### config.mk
export PLATFORM = ihp-sg13g2
export DESIGN_NAME = byte_unstripping_nlane
export DESIGN_NICKNAME = d
export VERILOG_FILES = /design/src/rtl/byte_unstripping_nlane_pkg.sv /design/src/rtl/unstripe_lane_fifo.sv /design/src/rtl/byte_unstripping_nlane.sv
export SDC_FILE = /design/constraint.sdc
export NUM_CORES = 1
export LEC_CHECK = 0
export BUFFER_PORTS_ARGS = -buffer_cell sg13g2_buf_2
export CELL_PAD_IN_SITES_DETAIL_PLACEMENT = 0
export CELL_PAD_IN_SITES_GLOBAL_PLACEMENT = 2
export CORE_UTILIZATION = 40
export DETAILED_ROUTE_END_ITERATION = 6
export PLACE_DENSITY_LB_ADDON = 0.15
export SLEW_MARGIN = 20
export SYNTH_ARGS = -nofsm -noshare
export SYNTH_HDL_FRONTEND = slang
export SYNTH_SLANG_ARGS = --single-unit
export TNS_END_PERCENT = 20
### constraint.sdc
create_clock -name clk_f -period 1.5 [get_ports clk_f]
set_clock_uncertainty 0.05 [all_clocks]
set_input_delay 0.075 -clock clk_f [delete_from_list [all_inputs] [get_ports clk_f]]
set_output_delay 0.075 -clock clk_f [all_outputs]
set_load 0.005 [all_outputs]
### src/rtl/byte_unstripping_nlane_pkg.sv
// Shared helpers for the N-lane byte unstripper: a ceil-log2 for sizing
// pointers and counters, and a macro that picks one lane out of the flat
// lane bus (lane i lives in bits [i*width +: width]).

`ifndef BYTE_UNSTRIPPING_NLANE_MACROS
`define BYTE_UNSTRIPPING_NLANE_MACROS
`define LANE_SLICE(bus, idx, width) bus[(idx)*(width) +: (width)]
`endif

package byte_unstripping_nlane_pkg;

  // Smallest minimum number of lanes / FIFO entries the datapath is sized for.
  localparam int MIN_LANES      = 2;
  localparam int MIN_FIFO_DEPTH = 2;

  // Ceil-log2 usable in constant expressions; values <= 1 give 0, so callers
  // only use it on quantities of at least 2.
  function automatic int clog2(input int value);
    int result;
    int remaining;
    result    = 0;
    remaining = value - 1;
    while (remaining > 0) begin
      result    = result + 1;
      remaining = remaining >> 1;
    end
    return result;
  endfunction

endpackage

### src/rtl/unstripe_lane_fifo.sv
// Per-lane elastic FIFO. Absorbs inter-lane skew and bursty lane valids.
// A push into a full FIFO is still accepted when the same FIFO is popped in
// that cycle; otherwise the word is dropped and the sticky overflow flag set.
// The full flag is registered so it reflects the occupancy after the edge.

module unstripe_lane_fifo
  import byte_unstripping_nlane_pkg::*;
#(
  parameter int DATA_WIDTH = 8,
  parameter int FIFO_DEPTH = 4
) (
  input  logic                  clk_f,
  input  logic                  reset,
  input  logic                  push,
  input  logic [DATA_WIDTH-1:0] din,
  input  logic                  pop,
  output logic [DATA_WIDTH-1:0] dout,
  output logic                  empty,
  output logic                  full,
  output logic                  overflow
);

  localparam int PTR_W = clog2(FIFO_DEPTH);
  localparam int CNT_W = PTR_W + 1;
  localparam logic [CNT_W-1:0] DEPTH_CNT = CNT_W'(FIFO_DEPTH);

  logic [DATA_WIDTH-1:0] r_mem [FIFO_DEPTH];
  logic [PTR_W-1:0]      r_wrPtr;
  logic [PTR_W-1:0]      r_rdPtr;
  logic [CNT_W-1:0]      r_count;
  logic [CNT_W-1:0]      w_countNext;
  logic                  r_full;
  logic                  r_overflow;
  logic                  w_isFull;
  logic                  w_doPop;
  logic                  w_doPush;
  logic                  w_drop;

  // A pop frees a slot in the same cycle, which is what lets a full FIFO
  // accept a simultaneous push without losing data.
  assign w_isFull = (r_count == DEPTH_CNT);
  assign w_doPop  = pop && (r_count != '0);
  assign w_doPush = push && (!w_isFull || w_doPop);
  assign w_drop   = push && !w_doPush;

  // Occupancy after this edge; push and pop together leave it unchanged.
  always_comb begin
    w_countNext = r_count;
    case ({w_doPush, w_doPop})
      2'b10:   w_countNext = r_count + CNT_W'(1);
      2'b01:   w_countNext = r_count - CNT_W'(1);
      default: w_countNext = r_count;
    endcase
  end

  // Storage array; no reset needed since the pointers define what is valid.
  always_ff @(posedge clk_f) begin
    if (w_doPush) begin
      r_mem[r_wrPtr] <= din;
    end
  end

  // Pointers wrap naturally at FIFO_DEPTH (power of two); count, full and the
  // sticky overflow flag are all flushed by reset.
  always_ff @(posedge clk_f) begin
    if (reset) begin
      r_wrPtr    <= '0;
      r_rdPtr    <= '0;
      r_count    <= '0;
      r_full     <= 1'b0;
      r_overflow <= 1'b0;
    end else begin
      if (w_doPush) begin
        r_wrPtr <= r_wrPtr + PTR_W'(1);
      end
      if (w_doPop) begin
        r_rdPtr <= r_rdPtr + PTR_W'(1);
      end
      r_count <= w_countNext;
      r_full  <= (w_countNext == DEPTH_CNT);
      if (w_drop) begin
        r_overflow <= 1'b1;
      end
    end
  end

  assign dout     = r_mem[r_rdPtr];
  assign empty    = (r_count == '0);
  assign full     = r_full;
  assign overflow = r_overflow;

endmodule

### src/rtl/byte_unstripping_nlane.sv
// N-lane byte unstripper. Each lane feeds its own elastic FIFO; a round-robin
// read pointer pulls one word per cycle from lane 0, 1, ..., NUM_LANES-1 in
// turn and loads it into a registered output with a valid/ready handshake.
// The pointer never skips an empty lane, so a lagging lane stalls the output
// until its word arrives and the original byte order is preserved.

module byte_unstripping_nlane
  import byte_unstripping_nlane_pkg::*;
#(
  parameter int DATA_WIDTH = 8,
  parameter int NUM_LANES  = 2,
  parameter int FIFO_DEPTH = 4
) (
  input  logic                            clk_f,
  input  logic                            reset,
  input  logic [NUM_LANES*DATA_WIDTH-1:0] data_lane_in,
  input  logic [NUM_LANES-1:0]            valid_lane_in,
  input  logic                            ready_out,
  output logic [DATA_WIDTH-1:0]           data_unstripe_out,
  output logic                            valid_unstripe_out,
  output logic [NUM_LANES-1:0]            lane_full,
  output logic [NUM_LANES-1:0]            lane_overflow,
  output logic [clog2(NUM_LANES)-1:0]     rd_lane
);

  localparam int LANE_W = clog2(NUM_LANES);
  localparam logic [LANE_W-1:0] LAST_LANE = LANE_W'(NUM_LANES - 1);

  logic [DATA_WIDTH-1:0] w_laneHead [NUM_LANES];
  logic [NUM_LANES-1:0]  w_laneEmpty;
  logic [NUM_LANES-1:0]  w_pop;
  logic [DATA_WIDTH-1:0] w_headWord;
  logic                  w_outFree;
  logic                  w_load;
  logic [LANE_W-1:0]     w_rdLaneNext;
  logic [LANE_W-1:0]     r_rdLane;
  logic [DATA_WIDTH-1:0] r_data;
  logic                  r_valid;

  // One FIFO per lane; only the lane under the read pointer is ever popped.
  generate
    for (genvar gi = 0; gi < NUM_LANES; gi++) begin : g_lane
      assign w_pop[gi] = w_load && (r_rdLane == LANE_W'(gi));

      unstripe_lane_fifo #(
        .DATA_WIDTH (DATA_WIDTH),
        .FIFO_DEPTH (FIFO_DEPTH)
      ) u_laneFifo (
        .clk_f    (clk_f),
        .reset    (reset),
        .push     (valid_lane_in[gi]),
        .din      (`LANE_SLICE(data_lane_in, gi, DATA_WIDTH)),
        .pop      (w_pop[gi]),
        .dout     (w_laneHead[gi]),
        .empty    (w_laneEmpty[gi]),
        .full     (lane_full[gi]),
        .overflow (lane_overflow[gi])
      );
    end
  endgenerate

  // The output register can take a new word when it is empty or being
  // drained this cycle, and only if the current lane has something queued.
  assign w_headWord = w_laneHead[r_rdLane];
  assign w_outFree  = !r_valid || ready_out;
  assign w_load     = w_outFree && !w_laneEmpty[r_rdLane];

  // Explicit wrap because NUM_LANES need not be a power of two.
  assign w_rdLaneNext = (r_rdLane == LAST_LANE) ? '0 : r_rdLane + LANE_W'(1);

  // Output register and round-robin pointer: load and advance together,
  // drop valid once consumed with nothing to follow, otherwise hold.
  always_ff @(posedge clk_f) begin
    if (reset) begin
      r_data   <= '0;
      r_valid  <= 1'b0;
      r_rdLane <= '0;
    end else if (w_load) begin
      r_data   <= w_headWord;
      r_valid  <= 1'b1;
      r_rdLane <= w_rdLaneNext;
    end else if (ready_out) begin
      r_valid  <= 1'b0;
    end
  end

  assign data_unstripe_out  = r_data;
  assign valid_unstripe_out = r_valid;
  assign rd_lane            = r_rdLane;

endmodule
==> results of run 1 <==
-- sequential cells by signal, indices dropped and copies added (netlist names), named ones only --
name                        flops
g_lane.u_laneFifo.r_mem        64
data_unstripe_out               8
g_lane.u_laneFifo.r_count       6
g_lane.u_laneFifo.r_rdPtr       4
g_lane.u_laneFifo.r_wrPtr       4
g_lane.u_laneFifo.full          2
g_lane.u_laneFifo.overflow      2
rd_lane                         1
valid_unstripe_out              1
-- cells in the final DEF (no fill, tap or decap), drive strengths merged, types with 5 or more instances in the layout --
| master | count |
|---|---|
| a21oi | 17 |
| a22oi | 11 |
| buf | 75 |
| dfrbpq | 96 |
| dlygate4sd3 | 16 |
| inv | 21 |
| mux2 | 67 |
| mux4 | 16 |
| nand2 | 7 |
| nand2b | 6 |
| nor2 | 22 |
| nor2b | 5 |
| nor3 | 9 |
| o21ai | 15 |
| tiehi | 96 |
| xnor2 | 6 |
-- cell families (layout without fill, tap and decap cells) --
group	Yosys count	in the layout	synth area share, %
buffers and inverters	43	112	3.92
AND/OR/NAND/NOR	65	65	7.73
multiplexers	83	83	22.7
AO/OA/AOI/OAI	47	47	5.72
other	1	96	0.0902
XOR/XNOR	8	8	1.44
flip-flops	96	96	58.4
-- layout make-up --
type	count	area (sq um)
tie cells	96	697
multi-input cells	203	3020
fillers	1104	9740
clock buffers	17	749
flip-flops and latches	96	4700
repair buffers	74	775
inverters	21	114
-- what timing repair did --
action                     in CTS  in global routing
setup buffers                   0                  1
resized for setup               0                  0
hold buffers                   16                  0
hold endpoints to repair       64                  0
setup endpoints to repair       0                  8
-- critical path, delay by kind of cell (launching register included) --
kind / cells / cell delay, ps
compound gates: 1 / 120
buf+inv: 1 / 110
flops: 1 / 180
mux: 1 / 250
simple gates: 3 / 540
-- metrics by stage --
stage                     cells  hold slack (ps)  cell area [sq um]
final                       507             38.5              10100
after CTS                   506             23.5              10000
after detailed placement    473              242               9040
after floorplan             438              154               8740
after global routing        507             33.4              10100
after global placement      473              233               9040
-- per-layer routing --
layer   up-vias  global-route usage, %
Metal2     1216                   13.9
Metal5        -                      0
Metal1     1548                      -
Metal3       19                   9.20
Metal4        0                      0
-- worst max path at each step --
stage,to,slack (ps)
floorplan,g_lane[1].u_laneFifo.r_mem[3][0],310
global placement,g_lane[1].u_laneFifo.r_mem[0][2],70
detailed placement,g_lane[1].u_laneFifo.r_mem[0][3],50
CTS,g_lane[1].u_laneFifo.r_mem[0][5],30
global route,g_lane[0].u_laneFifo.r_mem[2][6],4
finish,g_lane[0].u_laneFifo.r_mem[3][7],130
-- power by group --
part	switching (mW)	internal (mW)	total (mW)
Sequential	0.210	4.24	4.45
Clock	0.733	1.60	2.33
Combinational	0.308	0.531	0.839
Total	1.25	6.37	7.62
==> flow_metrics.env, run 1 <==
export IMPL_syn_avg_cell_area_sq_um=23.5
export IMPL_p_leak_nw=669
export IMPL_yosysWarnings=1
export IMPL_htreeDepth=4
export IMPL_routed_via_density=5.49
export IMPL_port_buffers=34
export IMPL_ys_ff_latch=96
export IMPL_peakVddDrop_v=0.00720
export IMPL_drtIter0Drc=102
export IMPL_r2r_cells=6
export IMPL_antenna_found_initial=0
export IMPL_drv_fanout=1
export IMPL_violations="fanout limit"
export IMPL_holdCritStartpoint="valid_lane_in[1]"
export IMPL_synth_distinct_cells=30
export IMPL_end_kind="register"
export IMPL_drtAntennaViolNets=0
export IMPL_yosysSeqAreaShare_pct=58.4
export IMPL_finalNetCount=530
export IMPL_setup_viol=0
export IMPL_crit_type="register to register"
export IMPL_path_clk_slew_ps=30
export IMPL_hold_path_class="input pin to register"
export IMPL_final_hold_viol_count=0
export IMPL_io_pins=35
export IMPL_wl_per_cell_microns=24.1
export IMPL_grt_usage_pct=5.64
export IMPL_cts_sinks=96
export IMPL_core_area_sq_um=19800
export IMPL_rsz0062_at_grt="no"
export IMPL_nWellTaps=0
export IMPL_slowest_delay_ps=380
export IMPL_worst_slack_ps=129
export IMPL_reg2reg_from="valid_unstripe_out"
export IMPL_fin_crit_ps=1370
export IMPL_cts_buffer_depth=2
export IMPL_r2r_end="g_lane[0].u_laneFifo.r_mem[3][7]"
export IMPL_drive_gt1_share_pct=13.2
export IMPL_synth_area_sq_um=8050
export IMPL_worst_ep_arrival_time_ps=1500
export IMPL_root_buffer="buf_8"
export IMPL_fmax_mhz=730
export IMPL_cts_buffers=17
export IMPL_wl_metal3_microns=5580
export IMPL_place_gp_congestion=0.479
export IMPL_top_layer="Metal4"
export IMPL_yosysTopAreaCell="dfrbpq_1"
export IMPL_synth_cells=343
export IMPL_grt_pass1_vias=3039
export IMPL_slew_limit_headroom_pct=79.1
export IMPL_synth_top_area_share_pct=58.4
export IMPL_r2r_setup_slack_ps=130
export IMPL_total_power_mw=7.62
export IMPL_first_pass_iters=4
export IMPL_synth_most_common_cell="dfrbpq_1"
export IMPL_design_die_area_sq_um=31300
export IMPL_grt_max_degree=17
export IMPL_tightestPinTransition_ps=524
export IMPL_drv_cap=0
export IMPL_die_w_microns=177
export IMPL_critPathMaxFanout=8
export IMPL_finalSetupTns_ps=0
export IMPL_yosys_top_cells_count="96 x dfrbpq_1, 67 x mux2_1, 21 x inv_1, 20 x nor2_1, 17 x a21oi_1"
export IMPL_fin_util_pct=50.8
export IMPL_vias=2783
export IMPL_area_growth_pct=25.0
export IMPL_slowest_stage="nor3_2"
export IMPL_synth_main_ff_cell="dfrbpq_1"
export IMPL_rows=37
export IMPL_synth_area_leaders="dfrbpq_1 58%, mux2_1 15%, mux4_1 7.6%"
export IMPL_drt_wl_total_microns=12200
export IMPL_min_path_cells=4
export IMPL_slew_violations=0
export IMPL_cp_required_ps=1630
export IMPL_drc=0
export IMPL_gr_total_overflow=0
export IMPL_clk_latency_ps=300
export IMPL_path_cells="nor2b_2 > nor2_2 > o21ai_1 > buf_1 > nor3_2 > mux2_1"
export IMPL_cp_start_kind="register"
export IMPL_route_metal4_wl_microns=67
export IMPL_grt_pass1_wl_microns=19600
export IMPL_antenna_cells=0
export IMPL_powerDensity_nw_per_um2=757
export IMPL_metal2_length_microns=6600
export IMPL_crit_start="valid_unstripe_out"
export IMPL_dieHeight_microns=177
export IMPL_dp_hpwl_microns=8930
export IMPL_holdPathEnd="g_lane[1].u_laneFifo.r_count[0]"
export IMPL_start_util_pct=40.7
export IMPL_dpl_worst_slack_ps=52.1
export IMPL_tritoncts="built"
export IMPL_outcome="finished, violations left"
export IMPL_fin_crit_sh_pct=91.4
(Power assumes the default switching activity.)
==> run 2: changes to the inputs <==
--- a/config.mk
+++ b/config.mk
@@ -11,7 +11,7 @@
 export CORE_UTILIZATION = 40
 export DETAILED_ROUTE_END_ITERATION = 6
 export PLACE_DENSITY_LB_ADDON = 0.15
-export SLEW_MARGIN = 20
+export RECOVER_POWER = 100
 export SYNTH_ARGS = -nofsm -noshare
 export SYNTH_HDL_FRONTEND = slang
 export SYNTH_SLANG_ARGS = --single-unit
==> run 2 against run 1 <==
Net effect: the run still ends with fanout limit unresolved; worst hold slack better by 1.9 ps; clock power about the same; global-route usage unchanged; sequential share of layout area up 0.23 points; setup slack worse by 4.1 ps; critical path type unchanged; largest cell class unchanged; highest routed layer unchanged.
==> flow_metrics.env, run 2 (same netlist as run 1, synthesis figures left out) <==
export IMPL_wl_metal3_microns=5560
export IMPL_tightestPinTransition_ps=524
export IMPL_holdPathEnd="g_lane[1].u_laneFifo.r_count[0]"
export IMPL_r2r_setup_slack_ps=130
export IMPL_io_pins=35
export IMPL_peakVddDrop_v=0.00882
export IMPL_final_hold_viol_count=0
export IMPL_tritoncts="built"
export IMPL_worst_slack_ps=125
export IMPL_dp_hpwl_microns=8930
export IMPL_start_util_pct=40.7
export IMPL_cp_start_kind="register"
export IMPL_hold_path_class="input pin to register"
export IMPL_drtIter0Drc=115
export IMPL_fillers=1107
export IMPL_htreeDepth=4
export IMPL_layout_common_cells="96 x dfrbpq_1, 96 x tiehi, 67 x mux2_1, 34 x buf_1, 23 x buf_2"
export IMPL_fin_util_pct=50.6
export IMPL_critPathMaxFanout=8
export IMPL_worst_ep_arrival_time_ps=1500
export IMPL_crit_type="register to register"
export IMPL_violations="fanout limit"
export IMPL_design_die_area_sq_um=31300
export IMPL_first_pass_iters=4
export IMPL_drt_wl_total_microns=12200
export IMPL_cts_buffer_depth=2
export IMPL_place_gp_congestion=0.479
export IMPL_rsz0062_at_grt="no"
export IMPL_finalSetupTns_ps=0
export IMPL_p_leak_nw=671
export IMPL_wl_per_cell_microns=24.1
export IMPL_cts_sinks=96
export IMPL_core_area_sq_um=19800
export IMPL_fin_crit_sh_pct=91.7
export IMPL_holdCritStartpoint="valid_lane_in[1]"
export IMPL_grt_pass1_wl_microns=19600
export IMPL_gr_total_overflow=0
export IMPL_cts_resized=0
export IMPL_cts_buffers=17
export IMPL_clk_latency_ps=300
export IMPL_slew_violations=0
export IMPL_grt_pass1_vias=3039
export IMPL_r2r_cells=6
export IMPL_placed_cell_area_sq_um=9040
export IMPL_drv_cap=0
export IMPL_multi_input_area_sq_um=3010
export IMPL_hold_slack_ps=40.5
export IMPL_setup_viol=0
export IMPL_antenna_cells=0
export IMPL_die_w_microns=177
export IMPL_routed_via_density=5.50
export IMPL_cp_required_ps=1620
export IMPL_reg2reg_from="rd_lane"
export IMPL_drv_fanout=1
export IMPL_port_buffers=34
export IMPL_outcome="finished, violations left"
export IMPL_drive_gt1_share_pct=9.47
export IMPL_powerDensity_nw_per_um2=760
export IMPL_drtAntennaViolNets=0
export IMPL_grt_usage_pct=5.64
export IMPL_largest_reg_flops=64
export IMPL_slew_limit_headroom_pct=79.1
export IMPL_nWellTaps=0
export IMPL_dpl_worst_slack_ps=52.1
export IMPL_dieHeight_microns=177
export IMPL_rows=37
export IMPL_r2r_end="g_lane[1].u_laneFifo.r_mem[3][5]"
export IMPL_area_growth_pct=24.4
export IMPL_seqCellArea_sq_um=4700
export IMPL_antenna_found_initial=0
export IMPL_final_area_sq_um=10000
export IMPL_root_buffer="buf_8"
export IMPL_end_kind="register"
export IMPL_vias=2787
export IMPL_min_path_cells=4
export IMPL_finalNetCount=530
export IMPL_metal2_length_microns=6630
export IMPL_grt_max_degree=17
export IMPL_fmax_mhz=727
export IMPL_fin_crit_ps=1370
export IMPL_route_metal4_wl_microns=32
export IMPL_path_clk_slew_ps=30
export IMPL_drc=0
export IMPL_max_flop_register="g_lane.u_laneFifo.r_mem"
## run 2: cell count changes in the layout (fill, tap and decap cells not counted)
cell / previous run / this run
nor2b_2: 3 / 2
buf_2: 38 / 23
buf_1: 18 / 34
nor2_2: 2 / 1
nor3_1: 5 / 6
buf_4: 1 / 0
nor2_1: 20 / 21
nor3_2: 4 / 3
nor2b_1: 2 / 3
## run 2: how the worst max path moves through the flow
| stage | cells past startpoint | slack (ps) | start | end |
|---|---|---|---|---|
| 2_1_floorplan | 7 | 310 | g_lane[1].u_laneFifo.r_count[1] | g_lane[1].u_laneFifo.r_mem[3][0] |
| 3_3_place_gp | 4 | 70 | rd_lane | g_lane[1].u_laneFifo.r_mem[0][2] |
| 3_5_place_dp | 4 | 50 | rd_lane | g_lane[1].u_laneFifo.r_mem[0][3] |
| 4_1_cts | 4 | 30 | rd_lane | g_lane[1].u_laneFifo.r_mem[0][5] |
| 5_1_grt | 6 | 4 | g_lane[0].u_laneFifo.r_count[0] | g_lane[0].u_laneFifo.r_mem[2][6] |
| 6_report | 6 | 130 | rd_lane | g_lane[1].u_laneFifo.r_mem[3][5] |
## run 2: per-layer routing
| layer | track usage, % | vias to the layer above | part of all wire [%] |
|---|---|---|---|
| Metal3 | 9.20 | 12 | 45 |
| Metal1 | - | 1550 | - |
| Metal4 | 0 | 0 | 0.26 |
| Metal5 | 0 | - | 0 |
| Metal2 | 13.9 | 1225 | 54 |
## run 2: worst max-delay path, stage by stage (launching register included)
cell and delay (ps):
dfrbpq_1 250, nand2_1 130, a21o_1 140, buf_1 130
nor3_2 80, buf_1 260, mux2_1 220
## run 2: power breakdown
part	internal, mW	switching [mW]	total, mW
Sequential	4.24	0.209	4.45
Combinational	0.520	0.307	0.827
Clock	1.60	0.733	2.33
## run 2: stage by stage
step	std cells	total power [mW]
2_1_floorplan	438	5.05
3_3_place_gp	473	5.29
3_5_place_dp	473	5.30
4_1_cts	506	7.68
5_1_grt	507	7.89
6_report	507	7.61
## run 2: repair_timing
item | in CTS | in global routing
hold buffers | 16 | 0
setup buffers | 0 | 1
endpoints found under the hold margin | 64 | 0
setup endpoints to repair | 0 | 8
## run 2: final cells by class
type / instances / area share, %
flip-flops and latches: 96 / 47.0
clock buffers: 17 / 7.48
repair buffers: 74 / 7.39
tie cells: 96 / 6.96
inverters: 21 / 1.14
multi-input cells: 203 / 30.1
==> run 3: changes to the inputs <==
--- a/config.mk
+++ b/config.mk
@@ -8,6 +8,7 @@
 export BUFFER_PORTS_ARGS = -buffer_cell sg13g2_buf_2
 export CELL_PAD_IN_SITES_DETAIL_PLACEMENT = 0
 export CELL_PAD_IN_SITES_GLOBAL_PLACEMENT = 2
+export CORE_ASPECT_RATIO = 0.75
 export CORE_UTILIZATION = 40
 export DETAILED_ROUTE_END_ITERATION = 6
 export PLACE_DENSITY_LB_ADDON = 0.15
==> run 3 against run 2 <==
Net effect: the flow still finishes with violations (fanout limit); routed wire length fell by 3.0%; power about the same; die area rose by 0.33%; register-to-register slack hardly changed; combinational power rose by 0.6%; critical path depth stayed put; sequential cell count is the same; sequential power about the same; core utilization about the same; global-route usage decreased by 0.15 points; worst hold slack worse by 8.8 ps; critical endpoint is now data_unstripe_out[3]; largest cell class unchanged; largest power group unchanged.
==> flow_metrics.env, run 3 (same netlist as run 1, synthesis figures left out) <==
export IMPL_powerDensity_nw_per_um2=762
export IMPL_root_buffer="buf_8"
export IMPL_power_share_switching_pct=16.5
export IMPL_holdCritStartpoint="valid_lane_in[1]"
export IMPL_drv_cap=0
export IMPL_end_kind="register"
export IMPL_placed_cell_area_sq_um=8990
export IMPL_design_die_area_sq_um=31400
export IMPL_finalNetCount=526
export IMPL_tightestPinTransition_ps=520
export IMPL_drv_fanout=1
export IMPL_clk_latency_ps=290
export IMPL_drtIter0Drc=82
export IMPL_core_area_sq_um=19700
export IMPL_antenna_cells=0
export IMPL_gr_total_overflow=0
export IMPL_clkPwrFrac_pct=30.7
export IMPL_drt_wl_total_microns=11900
export IMPL_max_flop_register="g_lane.u_laneFifo.r_mem"
export IMPL_grt_busiest_layer="Metal2"
export IMPL_io_pins=35
export IMPL_slowest_delay_ps=270
export IMPL_crit_start="rd_lane"
export IMPL_place_gp_congestion=0.457
export IMPL_hold_path_class="input pin to register"
export IMPL_grt_util_metal2_pct=12.6
export IMPL_placed_cells=468
export IMPL_slew_violations=0
export IMPL_p_leak_nw=674
export IMPL_drc=0
export IMPL_dp_hpwl_microns=8590
export IMPL_cts_buffers=17
export IMPL_path_cells="buf_1 > inv_1 > nor3_1 > nor2b_2 > a22oi_1 > o21ai_1"
export IMPL_worst_ep_arrival_time_ps=1500
export IMPL_fin_cells=503
export IMPL_die_w_microns=199
export IMPL_routed_via_density=5.39
export IMPL_total_power_mw=7.60
export IMPL_switchingPower_mw=1.25
export IMPL_setup_viol=0
export IMPL_slowest_stage="nor2b_2"
export IMPL_final_hold_viol_count=0
export IMPL_crit_type="register to register"
export IMPL_peakVddDrop_v=0.0151
export IMPL_fin_crit_sh_pct=92.5
export IMPL_drive_gt1_share_pct=10.1
export IMPL_outcome="finished, violations left"
export IMPL_cp_required_ps=1610
export IMPL_pwr_share_comb_pct=10.9
export IMPL_violations="fanout limit"
export IMPL_grt_usage_pct=5.49
export IMPL_nWellTaps=0
export IMPL_htreeDepth=4
export IMPL_port_buffers=34
export IMPL_drtAntennaViolNets=0
export IMPL_grt_pass1_vias=3033
export IMPL_multi_input_area_sq_um=3010
export IMPL_gr_usage_metal4_pct=0
export IMPL_fillers=1084
export IMPL_rows=32
export IMPL_first_pass_iters=4
export IMPL_layout_common_cells="96 x dfrbpq_1, 96 x tiehi, 67 x mux2_1, 27 x buf_1, 26 x buf_2"
export IMPL_cts_buffer_depth=2
export IMPL_cts_sinks=96
export IMPL_antenna_found_initial=0
export IMPL_grt_pass1_wl_microns=19100
export IMPL_cp_start_kind="register"
export IMPL_seqPwrFrac_pct=58.4
export IMPL_r2r_setup_slack_ps=110
export IMPL_grtUsagemetal3_pct=9.67
export IMPL_final_area_sq_um=9980
export IMPL_rsz0062_at_grt="yes"
export IMPL_worst_slack_ps=113
export IMPL_fmax_mhz=721
export IMPL_vias=2711
export IMPL_seqCellArea_sq_um=4700
export IMPL_reg2reg_from="rd_lane"
export IMPL_dpl_worst_slack_ps=64.5
export IMPL_slew_limit_headroom_pct=79.2
export IMPL_start_util_pct=40.8
export IMPL_wl_per_cell_microns=23.6
export IMPL_critPathMaxFanout=8
export IMPL_largest_reg_flops=64
export IMPL_dieHeight_microns=158
export IMPL_path_clk_slew_ps=30
export IMPL_intPower_mw=6.35
export IMPL_grt_max_degree=17
export IMPL_tritoncts="built"
export IMPL_fin_crit_ps=1390
export IMPL_area_growth_pct=24.0
[run 3: path summary, 6_finish.rpt]
| kind | to | cells after the start |
|---|---|---|
| setup reg to reg | data_unstripe_out[3] | 6 |
| setup / recovery | data_unstripe_out[3] | 6 |
| hold reg to reg | g_lane[1].u_laneFifo.overflow | 2 |
| hold / removal | g_lane[1].u_laneFifo.r_count[0] | 4 |
[run 3: worst max-delay path, delay by kind of cell, from the launching register on]
family | cells | cell delay (ps)
buffers and inverters | 2 | 290
AND/OR/NAND/NOR | 2 | 500
flip-flops | 1 | 230
AO/OA/AOI/OAI | 2 | 180
[run 3: area by class of cell]
class / instances / area share (%)
clock buffer: 17 / 7.51
multi-input combinational: 203 / 30.2
sequential: 96 / 47.1
tie: 96 / 6.98
inverter: 21 / 1.15
timing repair buffer: 70 / 7.11
[run 3: timing repair]
action                                  4_1_cts  5_1_grt
gates resized for setup                       0        1
hold buffers                                 17        0
hold endpoints to repair                     66        0
setup buffers                                 0        1
endpoints found under the setup margin        0       16
[run 3: metal layers]
layer   wire (microns)  part of all wire [%]
Metal5               0                     0
Metal4              44                  0.37
Metal3            5630                    48
Metal2            6180                    52
[run 3: power groups by stage]
stage               Combinational [mW]  Clock (mW)  Sequential (mW)
floorplan                        0.653           0             4.40
global placement                 0.808           0             4.47
detailed placement               0.814           0             4.47
CTS                              0.851        2.38             4.45
global route                     0.931        2.48             4.49
finish                           0.832        2.33             4.44
[run 3: metrics by stage]
step                      TNS, ps  hold WS [ps]  utilization [%]
after floorplan                 0           154                -
after CTS                       0          16.2             50.7
after detailed placement        0           192             45.5
after global routing        -19.0          31.8             50.6
final                           0          31.7             50.6
after global placement          0           190             45.5
